<file path="src/rtl/codificador_pkg.sv">
// Shared types and defaults for the sequential 8-to-3 encoder.
package codificador_pkg;

   typedef enum logic {IDLE = 1'b0, EMIT = 1'b1} estado_t;

   localparam int N_DEF = 8;

endpackage

</file>
<file path="src/rtl/codificador_prio_comb.sv">
// Combinational priority encoder: index of the highest set bit of vec.
module codificador_prio_comb #(
   parameter int N = 8,
   localparam int W = $clog2(N)
) (
   input  logic [N-1:0] vec,
   output logic [W-1:0] index,
   output logic         any
);

   // Ascending scan so the highest set bit is the last one written.
   always_comb begin
      index = '0;
      any   = 1'b0;
      for (int i = 0; i < N; i++) begin
         if (vec[i]) begin
            index = W'(i);
            any   = 1'b1;
         end
      end
   end

endmodule

</file>
<file path="src/rtl/codificador_sequencial.sv">
// Sequential encoder: snapshots request lines and emits each set index,
// highest first, over a valid/ready handshake, then pulses done.
module codificador_sequencial
   import codificador_pkg::*;
#(
   parameter int N = N_DEF,
   localparam int W = $clog2(N)
) (
   input  logic         clk,
   input  logic         rst,
   input  logic [N-1:0] e,
   input  logic         load,
   input  logic         ready,
   output logic         valid,
   output logic [W-1:0] b,
   output logic         busy,
   output logic [W:0]   pendentes,
   output logic         done
);

   estado_t      estado_q, estado_d;
   logic [N-1:0] pend_q, pend_d;
   logic         done_q, done_d;

   logic [W-1:0] top_index;
   logic         top_any;
   logic [N-1:0] clr_mask;
   logic [N-1:0] pend_cleared;

   codificador_prio_comb #(.N(N)) u_prio (
      .vec   (pend_q),
      .index (top_index),
      .any   (top_any)
   );

   assign clr_mask     = N'(1) << top_index;
   assign pend_cleared = pend_q & ~clr_mask;

   always_comb begin
      estado_d = estado_q;
      pend_d   = pend_q;
      done_d   = 1'b0;
      case (estado_q)
         IDLE: begin
            // ready is irrelevant here; only load moves the machine.
            if (load) begin
               pend_d = e;
               if (e == '0) begin
                  done_d = 1'b1;
               end else begin
                  estado_d = EMIT;
               end
            end
         end
         EMIT: begin
            if (ready && top_any) begin
               pend_d = pend_cleared;
               if (pend_cleared == '0) begin
                  estado_d = IDLE;
                  done_d   = 1'b1;
               end
            end
         end
         default: begin
            estado_d = IDLE;
            pend_d   = '0;
         end
      endcase
   end

   always_ff @(posedge clk or posedge rst) begin
      if (rst) begin
         estado_q <= IDLE;
         pend_q   <= '0;
         done_q   <= 1'b0;
      end else begin
         estado_q <= estado_d;
         pend_q   <= pend_d;
         done_q   <= done_d;
      end
   end

   always_comb begin
      pendentes = '0;
      for (int i = 0; i < N; i++) begin
         pendentes = pendentes + (W+1)'(pend_q[i]);
      end
   end

   assign valid = (estado_q == EMIT);
   assign busy  = (estado_q == EMIT);
   assign b     = valid ? top_index : '0;
   assign done  = done_q;

endmodule

</file>
<file path="config.mk">
export PLATFORM = ihp-sg13g2
export DESIGN_NAME = codificador_sequencial
export DESIGN_NICKNAME = d
export VERILOG_FILES = /design/src/rtl/codificador_pkg.sv /design/src/rtl/codificador_prio_comb.sv /design/src/rtl/codificador_sequencial.sv
export SDC_FILE = /design/constraint.sdc
export NUM_CORES = 1
export LEC_CHECK = 0
export ABC_AREA = 1
export BUFFER_PORTS_ARGS = -buffer_cell sg13g2_buf_2
export CORE_AREA = 24 24 87 90
export CTS_BUF_LIST = sg13g2_buf_8
export CTS_CLUSTER_DIAMETER = 120
export CTS_CLUSTER_SIZE = 6
export DETAILED_ROUTE_END_ITERATION = 10
export DIE_AREA = 0 0 111 114
export HOLD_SLACK_MARGIN = 0.03
export MAX_ROUTING_LAYER = Metal4
export PLACE_DENSITY = 0.66
export SLEW_MARGIN = 20
export SYNTH_ARGS = -nofsm -noshare
export SYNTH_HDL_FRONTEND = slang
export SYNTH_SLANG_ARGS = --single-unit
</file>
<file path="constraint.sdc">
create_clock -name clk -period 2.1 [get_ports clk]
set_input_delay 0.42 -clock clk [delete_from_list [all_inputs] [get_ports clk]]
set_output_delay 0.42 -clock clk [all_outputs]
set_load 0.03 [all_outputs]
</file>
* Word-level counts from Yosys, hierarchy flattened
Index checks and enable logic that the tools add are counted.
Operators by class: $add $sub $neg 7, multipliers 0, div/mod/pow operators 0, order comparisons 0, equality and inequality tests 2, shift operators 1, multiplexer cells 29, bitwise gates (word level) 3, reductions and logical operators 4
Operators with widths (count):
- 1-bit two-way mux | 17
- 4-bit by 1-bit adder with 4-bit output | 4
- 8-bit zero test | 2
- 8-bit two-way mux | 2
- 8-bit one-hot mux with 2 select lines | 1
- 3-bit two-way mux | 5
- 8-bit AND | 1
- 8-bit inverter | 1
- 1-bit by 3-bit << shifter with 8-bit output (first input constant) | 1
- 3-bit by 1-bit adder with 4-bit output | 1
- 2-bit two-way mux | 2
- 1-bit one-hot mux with 2 select lines | 2
- 2-bit by 1-bit adder with 3-bit output | 1
- 1-bit by 1-bit adder with 2-bit output | 1
- 2-bit by 1-bit inequality test with 1-bit output (second input constant) | 1
- 2-bit inequality test (second input constant) | 1
- 2-bit AND reduction | 1
- 1-bit logical AND | 1
- 1-bit inverter | 1
Word-level totals: bits in registers 10, bits in latches 0, memory bits (writable) 0, memory bits (read-only) 0, output and inout port bits 10, memories 0

* Depth between registers and ports, before layout
Gate-level depths: netlist of the first run.
depth in word-level cells 14, gate-level depth with buffers 18, mapped depth without buffers 18

* By module
Synthesis of the first run repeated with hierarchy kept, for this count alone.
Second synthesis, totals: cells, all modules 139, area total of the unflattened synthesis 1583.7 µm²
Modules (own cells, without submodules):
- codificador_sequencial | times used 1, cells an instance 120, area each 1414.9 µm², seq. area each 489.9 µm²
- codificador_prio_comb | times used 1, cells an instance 19, area each 168.7 µm², seq. area each 0.0 µm²

* Worst setup path before layout of the first run
No wires, ideal clock.
kind register -> output, start register pend_q[0], end output port pendentes[2], arrival 1.284 ns, slack 0.396 ns, stages on the path, launching flop included 12, buffers on the path 0, cell sequence dfrbpq_1 > inv_8 > nand2_2 > nand3_1 > nand3_1 > nand3_1 > and2_1 > xnor2_1 > xnor2_1 > nand3_1 > nand2_1 > nand2_1
On the way: cells in the longest elaborated chain, start to end 7
RTL lines:
- start, declared | line codificador_sequencial.sv:22 | logic [N-1:0] pend_q, pend_d;
- start signal, assigned | line codificador_sequencial.sv:78 | pend_q <= pend_d;
- 1-bit by 1-bit adder with 2-bit output | line codificador_sequencial.sv:86 | pendentes = pendentes + (W+1)'(pend_q[i]);
- 2-bit by 1-bit adder with 3-bit output | line codificador_sequencial.sv:86
- 3-bit by 1-bit adder with 4-bit output | line codificador_sequencial.sv:86
- 4-bit by 1-bit adder with 4-bit output (4 in a row) | line codificador_sequencial.sv:86
- end, declared | line codificador_sequencial.sv:17 | output logic [W:0] pendentes,
Every way passes these cells.

* Final worst setup path of the first run
Same ends and word-level chain as after synthesis.

==> results of run 1 <==
[routing by layer]
layer,share of wire,global-route usage
Metal5,0,-
Metal4,0.017,0
Metal3,0.50,0.0611
Metal2,0.48,0.0845
[kinds of logic after synthesis]
| logic type | Yosys count | share of synthesized area |
|---|---|---|
| xor gates and xnor gates | 4 | 0.0396 |
| buffers and inverters | 23 | 0.101 |
| AOI/OAI and AO/OA | 30 | 0.189 |
| and+or+nand+nor | 60 | 0.336 |
| DFF | 10 | 0.334 |
[worst max-delay path, delay by kind of cell, from the launching register on]
family          cells  cell delay (ns)
compound gates      1             0.07
xor+xnor            1             0.15
buf+inv             3             0.19
flops               1             0.23
simple gates       10             0.75
[how the worst min path moves through the flow]
stage               slack [ns]  startpoint  cells past startpoint        end
finish                    0.34   pend_q[1]                      2  pend_q[1]
global route              0.35   pend_q[1]                      2  pend_q[1]
CTS                       0.36   pend_q[3]                      2  pend_q[3]
detailed placement        0.35   pend_q[3]                      2  pend_q[3]
global placement          0.34   pend_q[3]                      2  pend_q[3]
floorplan                 0.31   pend_q[3]                      2  pend_q[3]
[state kept, by name, indices dropped and copies added (netlist names)]
| name | flops |
|---|---|
| busy | 1 |
| done | 1 |
| pend_q | 8 |
[cells in the final DEF, fill, tap and decap left out, types with 3 or more instances in the layout]
master,instances
nor2_1,13
nand2_2,4
nand2_1,21
a21oi_1,20
buf_2,21
dfrbpq_1,8
xnor2_1,3
o21ai_1,9
buf_8,3
buf_1,6
nor2b_1,6
nand3_1,10
inv_1,18
[stage by stage]
| step | util | hold slack (ns) | worst slack, ns | std cells | instance area, µm² |
|---|---|---|---|---|---|
| after CTS | 0.457 | 0.359 | 0.112 | 152 | 1740 |
| after global placement | 0.438 | 0.343 | 0.338 | 149 | 1670 |
| after floorplan | - | 0.313 | 0.396 | 127 | 1470 |
| after global routing | 0.461 | 0.350 | 0.0134 | 154 | 1750 |
| after detailed placement | 0.438 | 0.348 | 0.254 | 149 | 1670 |
| final | 0.461 | 0.341 | 0.175 | 154 | 1750 |
[layout make-up]
type,instances,area (µm²)
Sequential cell,10,494
Timing Repair Buffer,27,234
Clock buffer,3,70.8
Inverter,20,127
Fill cell,260,2050
Multi-Input combinational cell,94,829
[what timing repair did]
action,CTS,global route
endpoints found under the setup margin,0,2
endpoints found under the hold margin,0,0
gates resized for setup,0,2
setup buffers,0,2
==> metrics.csv, run 1 <==
stage,metric,value,unit
outcome,status,finished clean,
routing,via count,855,
setup_path,startpoint types,flip-flop,
setup_path,WS Path Type,reg2out,
setup_path,R2R Setup Slk,0.69,ns
cts,H-tree levels,1,
logic_synthesis,Synth area leader,dfrbpq_1,
setup_path,Worst R2R Start,pend_q[7],
setup_path,"slowest stage delay, CP",0.23,ns
cts,clock sinks,10,
die,Chip Width,111,µm
setup_path,Critical Path Fanout Max,3,
grt,antenna violations before repair,0,
die,Initial Util,0.386,
routing,Via density,5.55,
cts,TritonCTS clock tree,built,
setup_path,worst flop-to-flop path endpoint,pend_q[0],
final_layout,Final nets,168,
cts,"Reg clk slew, reported paths",0.03,ns
routing,WL Metal3,1.53,mm
cts,clock buffer count from CTS,3,
final_layout,area grow syn2layout,19.5,%
timing,pins over their fanout limit,0,
timing,min Tclk post-route,1.92,ns
routing,Detailed Route WL,3.05,mm
routing,drt pass-1 iters,4,
grt,vias in the first global route,896,
timing,Worst Skew,0.00227,ns
cts,deepest clock path buffer count,2,
die,Core ar.,3800,µm²
placement,gpl congestion,0.661,
logic_synthesis,synth warn,1,
grt,pin count of the biggest net entering global routing,9,
cts,hold buffers post-CTS,0,
timing,Final TNS setup,0,ns
placement,port buffer count,21,
setup_path,Required @ worst endpoint,1.68,ns
routing,Remaining DRCs,0,
setup_path,WP data arrival,1.50,ns
grt,total track usage,0.0499,
setup_path,crit-path cells,inv_8 > nand2_2 > nand2_1 > nand2_1 > nand3_1 > nand2_1 > nand2_1 > nand3_1 > inv_1 > a21oi_2 > xnor2_1 > nand3_1 > nand2_1 > nand2_1 > buf_2,
timing,"Hold Violations, Final",0,
logic_synthesis,post-synthesis cell count,127,
timing,"Slew Viols, Final",0,
logic_synthesis,Seq cells post-synth,10,
setup_path,Critical Path End,pendentes[2],
setup_path,Crit. End Element,primary output,
timing,RSZ-0062 raised after global routing,no,
timing,endpoints failing setup,0,
setup_path,CP startpoint,pend_q[0],
routing,DRT iter0 DRCs,102,
logic_synthesis,ys flop type,dfrbpq_1,
logic_synthesis,sequential area share after synthesis,0.334,
logic_synthesis,Netlist cell types,20,
die,Die H,114,µm
die,io pins,22,
setup_path,slowest cell on the critical path,dfrbpq_2,
logic_synthesis,top cell type's share of synthesized area,0.334,
timing,Final Cycle Share,0.917,
final_layout,share of cells above drive strength 1,0.221,
routing,Metal2 wire length,1.47,mm
routing,WL per Instance,19.8,µm
timing,Max Freq,520,MHz
grt,global-route wire length before repair,4.98,mm
cts,root buffer cell,buf_8,
cts,worst skew pair latency,0.12,ns
timing,Worst-Margin Slew,0.350,ns
die,area of the die,12700,µm²
routing,WL Metal4,52,µm
setup_path,depth of the most critical reg-to-reg path,9,
placement,dpl hpwl,2.59,mm
logic_synthesis,most frequent cell after synthesis,nand2_1,
setup_path,crit-path most repeated cell,nand2_1,
die,row count,16,
die,n_taps,0,
grt,GRT Residual Overflow,0,
logic_synthesis,syn_area_per_cell,11.6,µm²
logic_synthesis,Commonest cells post-synth,"21 x nand2_1, 20 x a21oi_1, 18 x inv_1",
routing,antenna-violating nets left,0,
final_layout,# diodes,0,
run,Max-Cap Viols,0,
logic_synthesis,"top cells by area, synth","dfrbpq_1 33%, a21oi_1 12%, nand2_1 10%",
hold_path,Hold Path Class,reg2reg,
logic_synthesis,Syn Nets,139,
timing,slew margin rel.,0.861,
logic_synthesis,Mapped Area,1470,µm²
Power of run 1 is left out: the tool's default activity adds up to more than one toggle a clock period on the data nets, which glitch-free logic cannot reach.
==> run 2: changes to the inputs <==
Settings changed: BUFFER_PORTS_ARGS -buffer_cell sg13g2_buf_2 to -buffer_cell sg13g2_buf_4.
==> metrics.csv, run 2 (synthesis results as in run 1) <==
stage,metric,value,unit,change
outcome,status,finished clean,,
final_layout,register with the most flip-flops,pend_q,,
final_layout,fin cells,156,,+1.3%
die,row count,16,,unchanged
final_layout,most frequent cells in the layout,"21 x nand2_1, 21 x buf_4, 20 x a21oi_1, 18 x inv_1, 13 x nor2_1",,
cts,"Reg clk slew, reported paths",0.03,ns,about the same
die,Initial Util,0.386,,unchanged
run,Max-Cap Viols,0,,unchanged
routing,drt pass-1 iters,4,,unchanged
grt,pin count of the biggest net entering global routing,9,,unchanged
setup_path,Critical Path Fanout Max,3,,unchanged
routing,Detailed Route WL,3.34,mm,+9.4%
placement,gpl congestion,0.636,,-3.8%
setup_path,Crit. End Element,primary output,,
setup_path,Required @ worst endpoint,1.68,ns,about the same
timing,Final TNS setup,0,ns,unchanged
final_layout,Final nets,170,,+1.2%
final_layout,fillers,239,,-8.1%
grt,antenna violations before repair,0,,unchanged
timing,pins over their fanout limit,0,,unchanged
routing,Remaining DRCs,0,,unchanged
grt,global-route wire length before repair,5.44,mm,+9.4%
final_layout,area grow syn2layout,28.3,%,
routing,WL per Instance,21.4,µm,+8.0%
timing,Worst Skew,0.00385,ns,+0.00158 ns
final_layout,# diodes,0,,unchanged
routing,DRT iter0 DRCs,58,,-43%
timing,"Slew Viols, Final",0,,unchanged
setup_path,WP data arrival,1.53,ns,+0.03 ns
die,n_taps,0,,unchanged
cts,clock sinks,10,,unchanged
die,io pins,22,,unchanged
cts,deepest clock path buffer count,2,,unchanged
cts,H-tree levels,1,,unchanged
timing,Max Freq,514,MHz,-1.1%
cts,TritonCTS clock tree,built,,
cts,clock buffer count from CTS,3,,unchanged
final_layout,Largest register FFs,8,,unchanged
cts,root buffer cell,buf_8,,
hold_path,Hold Path Class,reg2reg,,
timing,Worst-Margin Slew,0.362,ns,+0.0126 ns
final_layout,fin area,1880,µm²,+7.3%
final_layout,share of cells above drive strength 1,0.218,,-0.00283
die,Die H,114,µm,unchanged
grt,total track usage,0.0543,,+0.00448
timing,endpoints failing setup,0,,unchanged
setup_path,WS Path Type,reg2out,,
timing,"Hold Violations, Final",0,,unchanged
cts,worst skew pair latency,0.13,ns,about the same
die,area of the die,12700,µm²,unchanged
timing,Final Cycle Share,0.927,,+0.0100
placement,port buffer count,21,,unchanged
die,Chip Width,111,µm,unchanged
timing,min Tclk post-route,1.95,ns,+0.0211 ns
placement,dpl hpwl,2.79,mm,+7.9%
routing,via count,887,,+3.7%
setup_path,startpoint types,flip-flop,,
timing,slew margin rel.,0.855,,-0.00502
grt,GRT Residual Overflow,0,,unchanged
grt,vias in the first global route,959,,+7.0%
placement,DP Area,1780,µm²,+6.9%
routing,antenna-violating nets left,0,,unchanged
die,Core ar.,3800,µm²,unchanged
routing,Via density,5.69,,+2.4%
cts,hold buffers post-CTS,0,,unchanged
placement,dpl cells,149,,unchanged
[run 2: what timing repair did]
item,4_1_cts,5_1_grt
endpoints found under the setup margin,0,3
gates resized for setup,0,2
setup buffers,0,4
[run 2: worst paths after layout]
path                                      to  cells after the start  slack [ns]       from
worst max register to register     pend_q[1]                      9        0.66  pend_q[7]
worst max-delay path            pendentes[3]                     14        0.15  pend_q[0]
worst min register to register     pend_q[1]                      2        0.36  pend_q[1]
worst min-delay path               pend_q[1]                      2        0.36  pend_q[1]
max in group asynchronous          pend_q[5]                      3        1.27        rst
min in group asynchronous               done                      2        0.53        rst
[run 2: final cells by class]
| class | count | area, µm² | area share |
|---|---|---|---|
| repair buffers | 29 | 363 | 0.193 |
| clock buffers | 3 | 70.8 | 0.0376 |
| inverters | 20 | 127 | 0.0674 |
| multi-input cells | 94 | 829 | 0.440 |
| flip-flops and latches | 10 | 494 | 0.262 |
[run 2: routing by layer]
metal	routed length, µm	GRT usage	vias to the layer above
Metal2	1680	0.0933	399
Metal4	34	0	0
Metal1	-	-	473
Metal5	0	-	-
Metal3	1630	0.0656	15
[run 2: critical path, stage by stage (launching register included)]
cell and delay, ns:
dfrbpq_2 0.23, inv_8 0.03, nand2_2 0.04, nand3_1 0.12, nand3_1 0.10, nand3_1 0.14
nand2_1 0.08, nand2_2 0.07, nand3_1 0.05, nand2_1 0.09, nor2_2 0.10, nand3_1 0.12
buf_1 0.09, inv_1 0.03, buf_4 0.10
[run 2: metrics by stage]
stage / setup slack, ns / hold WS (ns) / utilization
finish: 0.154 / 0.359 / 0.495
CTS: 0.116 / 0.363 / 0.487
global placement: 0.352 / 0.339 / 0.468
floorplan: 0.396 / 0.313 / -
detailed placement: 0.261 / 0.354 / 0.468
global route: -0.0263 / 0.383 / 0.495
Power of run 2 is left out for the same reason.
==> run 3: changes to the inputs <==
Settings changed: PLACE_DENSITY 0.66 to 0.69, SYNTH_HIERARCHICAL set to 1.
==> metrics.csv, run 3 <==
stage,metric,value,unit,change
grt,pin count of the biggest net entering global routing,9,,unchanged
routing,Detailed Route WL,3.43,mm,+2.7%
outcome,status,finished clean,,
routing,antenna-violating nets left,0,,unchanged
timing,min Tclk post-route,1.90,ns,-0.0423 ns
timing,Max Freq,525,MHz,+2.2%
placement,dpl hpwl,3.00,mm,+7.5%
cts,root buffer cell,buf_8,,
cts,worst skew pair latency,0.13,ns,about the same
timing,pins over their fanout limit,0,,unchanged
cts,hold buffers post-CTS,0,,unchanged
logic_synthesis,Mapped Area,1580,µm²,+7.9%
final_layout,register with the most flip-flops,pend_q,,
grt,total track usage,0.0569,,+0.00253
cts,TritonCTS clock tree,built,,
timing,RSZ-0062 raised after global routing,no,,
hold_path,Hold Path Class,reg2reg,,
timing,Final Cycle Share,0.907,,-0.0201
cts,clock buffer count from CTS,3,,unchanged
logic_synthesis,ys flop type,dfrbpq_1,,
setup_path,worst flop-to-flop path endpoint,done,,
routing,Metal2 wire length,1.93,mm,+15%
routing,via count,932,,+5.1%
logic_synthesis,most frequent cell after synthesis,nand2_1,,
final_layout,area grow syn2layout,25.2,%,
final_layout,share of cells above drive strength 1,0.265,,+0.0471
timing,endpoints failing setup,0,,unchanged
grt,vias in the first global route,958,,-0.10%
setup_path,WP data arrival,1.48,ns,-0.05 ns
run,Max-Cap Viols,0,,unchanged
logic_synthesis,"top cells by area, synth","dfrbpq_1 31%, nand2_1 13%, a21oi_1 9.2%",,
setup_path,Crit. End Element,primary output,,
routing,WL Metal4,36,µm,+5.9%
logic_synthesis,Seq cells post-synth,10,,unchanged
setup_path,Worst R2R Start,pend_q[2],,
die,io pins,22,,unchanged
routing,DRT iter0 DRCs,66,,+14%
logic_synthesis,top cell type's share of synthesized area,0.309,,-0.0244
setup_path,startpoint types,flip-flop,,
final_layout,# diodes,0,,unchanged
final_layout,most frequent cells in the layout,"29 x nand2_1, 24 x inv_1, 21 x buf_4, 16 x a21oi_1, 12 x nand2_2",,
die,area of the die,12700,µm²,unchanged
routing,WL Metal3,1.46,mm,-10%
grt,GRT Residual Overflow,0,,unchanged
cts,"Reg clk slew, reported paths",0.02,ns,about the same
hold_path,min-delay src,busy,,
final_layout,Largest register FFs,8,,unchanged
die,row count,16,,unchanged
timing,Final TNS setup,0,ns,unchanged
timing,Worst-Margin Slew,0.239,ns,-0.123 ns
setup_path,Critical Path Fanout Max,3,,unchanged
placement,port buffer count,21,,unchanged
cts,deepest clock path buffer count,2,,unchanged
setup_path,R2R Setup Slk,0.65,ns,about the same
routing,Remaining DRCs,0,,unchanged
logic_synthesis,sequential area share after synthesis,0.309,,-0.0244
hold_path,WHS Endpoint,pend_q[0],,
final_layout,fillers,239,,unchanged
logic_synthesis,Syn Nets,151,,+8.6%
placement,pre-CTS setup slack,0.299,ns,+0.0383 ns
routing,drt pass-1 iters,4,,unchanged
timing,post-route worst setup slack,0.196,ns,+0.0423 ns
die,Core ar.,3800,µm²,unchanged
logic_synthesis,Netlist cell types,20,,unchanged
grt,antenna violations before repair,0,,unchanged
die,Die H,114,µm,unchanged
placement,gpl congestion,0.634,,-0.39%
die,Chip Width,111,µm,unchanged
logic_synthesis,post-synthesis cell count,139,,+9.4%
routing,Via density,5.61,,-1.3%
timing,"Slew Viols, Final",0,,unchanged
cts,clock sinks,10,,unchanged
setup_path,depth of the most critical reg-to-reg path,14,,+5
final_layout,Final nets,180,,+5.9%
logic_synthesis,synth warn,4,,+3
timing,Worst Skew,0.00250,ns,-0.00135 ns
routing,WL per Instance,20.7,µm,-3.5%
timing,"Hold Violations, Final",0,,unchanged
setup_path,Required @ worst endpoint,1.68,ns,about the same
final_layout,"most common cell after layout, fill and taps aside",nand2_1,,
cts,H-tree levels,1,,unchanged
die,Initial Util,0.417,,+0.0305
setup_path,WS Path Type,reg2out,,
die,n_taps,0,,unchanged
logic_synthesis,Commonest cells post-synth,"29 x nand2_1, 24 x inv_1, 16 x a21oi_1",,
logic_synthesis,syn_area_per_cell,11.4,µm²,-1.4%
logic_synthesis,Synth area leader,dfrbpq_1,,
grt,global-route wire length before repair,5.83,mm,+7.1%
timing,slew margin rel.,0.904,,+0.0490
hold_path,hold depth,2,,unchanged
## run 3: changes by cell type in the layout (fill, tap and decap cells not counted), sizes merged, moves of 3 or more
cell / previous run / this run
nand2: 25 / 41
a22oi: 0 / 8
inv: 20 / 27
nor2b: 6 / 0
o21ai: 9 / 3
nor2: 14 / 9
a21oi: 21 / 17
nand2b: 1 / 4
nand3: 10 / 7
nor4: 1 / 4
## run 3: repair_timing
action / 4_1_cts / 5_1_grt
gates resized for setup: 0 / 1
endpoints found under the setup margin: 0 / 1
setup buffers: 0 / 0
## run 3: metrics by stage
stage / hold WS (ns) / utilization / cells / instance area [µm²]
final: 0.328 / 0.521 / 166 / 1980
after global routing: 0.348 / 0.521 / 166 / 1980
after CTS: 0.335 / 0.521 / 166 / 1980
after detailed placement: 0.328 / 0.502 / 163 / 1910
after global placement: 0.318 / 0.502 / 163 / 1910
after floorplan: 0.316 / - / 139 / 1580
## run 3: worst max path at each step
stage / cells past startpoint / slack [ns] / endpoint / from
6_report: 12 / 0.20 / pendentes[3] / pend_q[0]
5_1_grt: 12 / 0.003 / pendentes[3] / pend_q[0]
4_1_cts: 11 / 0.16 / pendentes[3] / pend_q[1]
3_5_place_dp: 11 / 0.30 / pendentes[3] / pend_q[0]
3_3_place_gp: 13 / 0.42 / pendentes[2] / pend_q[1]
2_1_floorplan: 10 / 0.43 / pendentes[3] / pend_q[1]
## run 3: per-layer routing
metal,track usage,up-vias,part of all wire
Metal4,0,0,0.011
Metal3,0.0585,9,0.43
Metal2,0.111,414,0.56
Metal1,-,509,-
Metal5,-,-,0
## run 3: area by class of cell
type                    instances  area (µm²)  area share
clock buffers                   3        70.8      0.0357
inverters                      27         160      0.0805
repair buffers                 27         348       0.176
flip-flops and latches         10         492       0.248
multi-input cells              99         913       0.460
## run 3: cell families (layout without fill, tap and decap cells)
group                  after synthesis  after routing  synth area share
AO/OA/AOI/OAI                       28             28             0.173
XOR/XNOR                             4              4            0.0367
buffers and inverters               30             57             0.115
flip-flops                          10             10             0.309
AND/OR/NAND/NOR                     67             67             0.367
## run 3: worst max-delay path, cell delays in order, from the launching register on
cell      delay [ns]
dfrbpq_1        0.23
inv_4           0.05
nand2_2         0.03
nand3_1         0.10
nand3_1         0.10
nand3_1         0.13
nand2_1         0.08
nand2_2         0.07
a21oi_2         0.09
xnor2_1         0.17
nand2_2         0.08
nor2_1          0.09
buf_4           0.13
Power of run 3 is left out for the same reason.
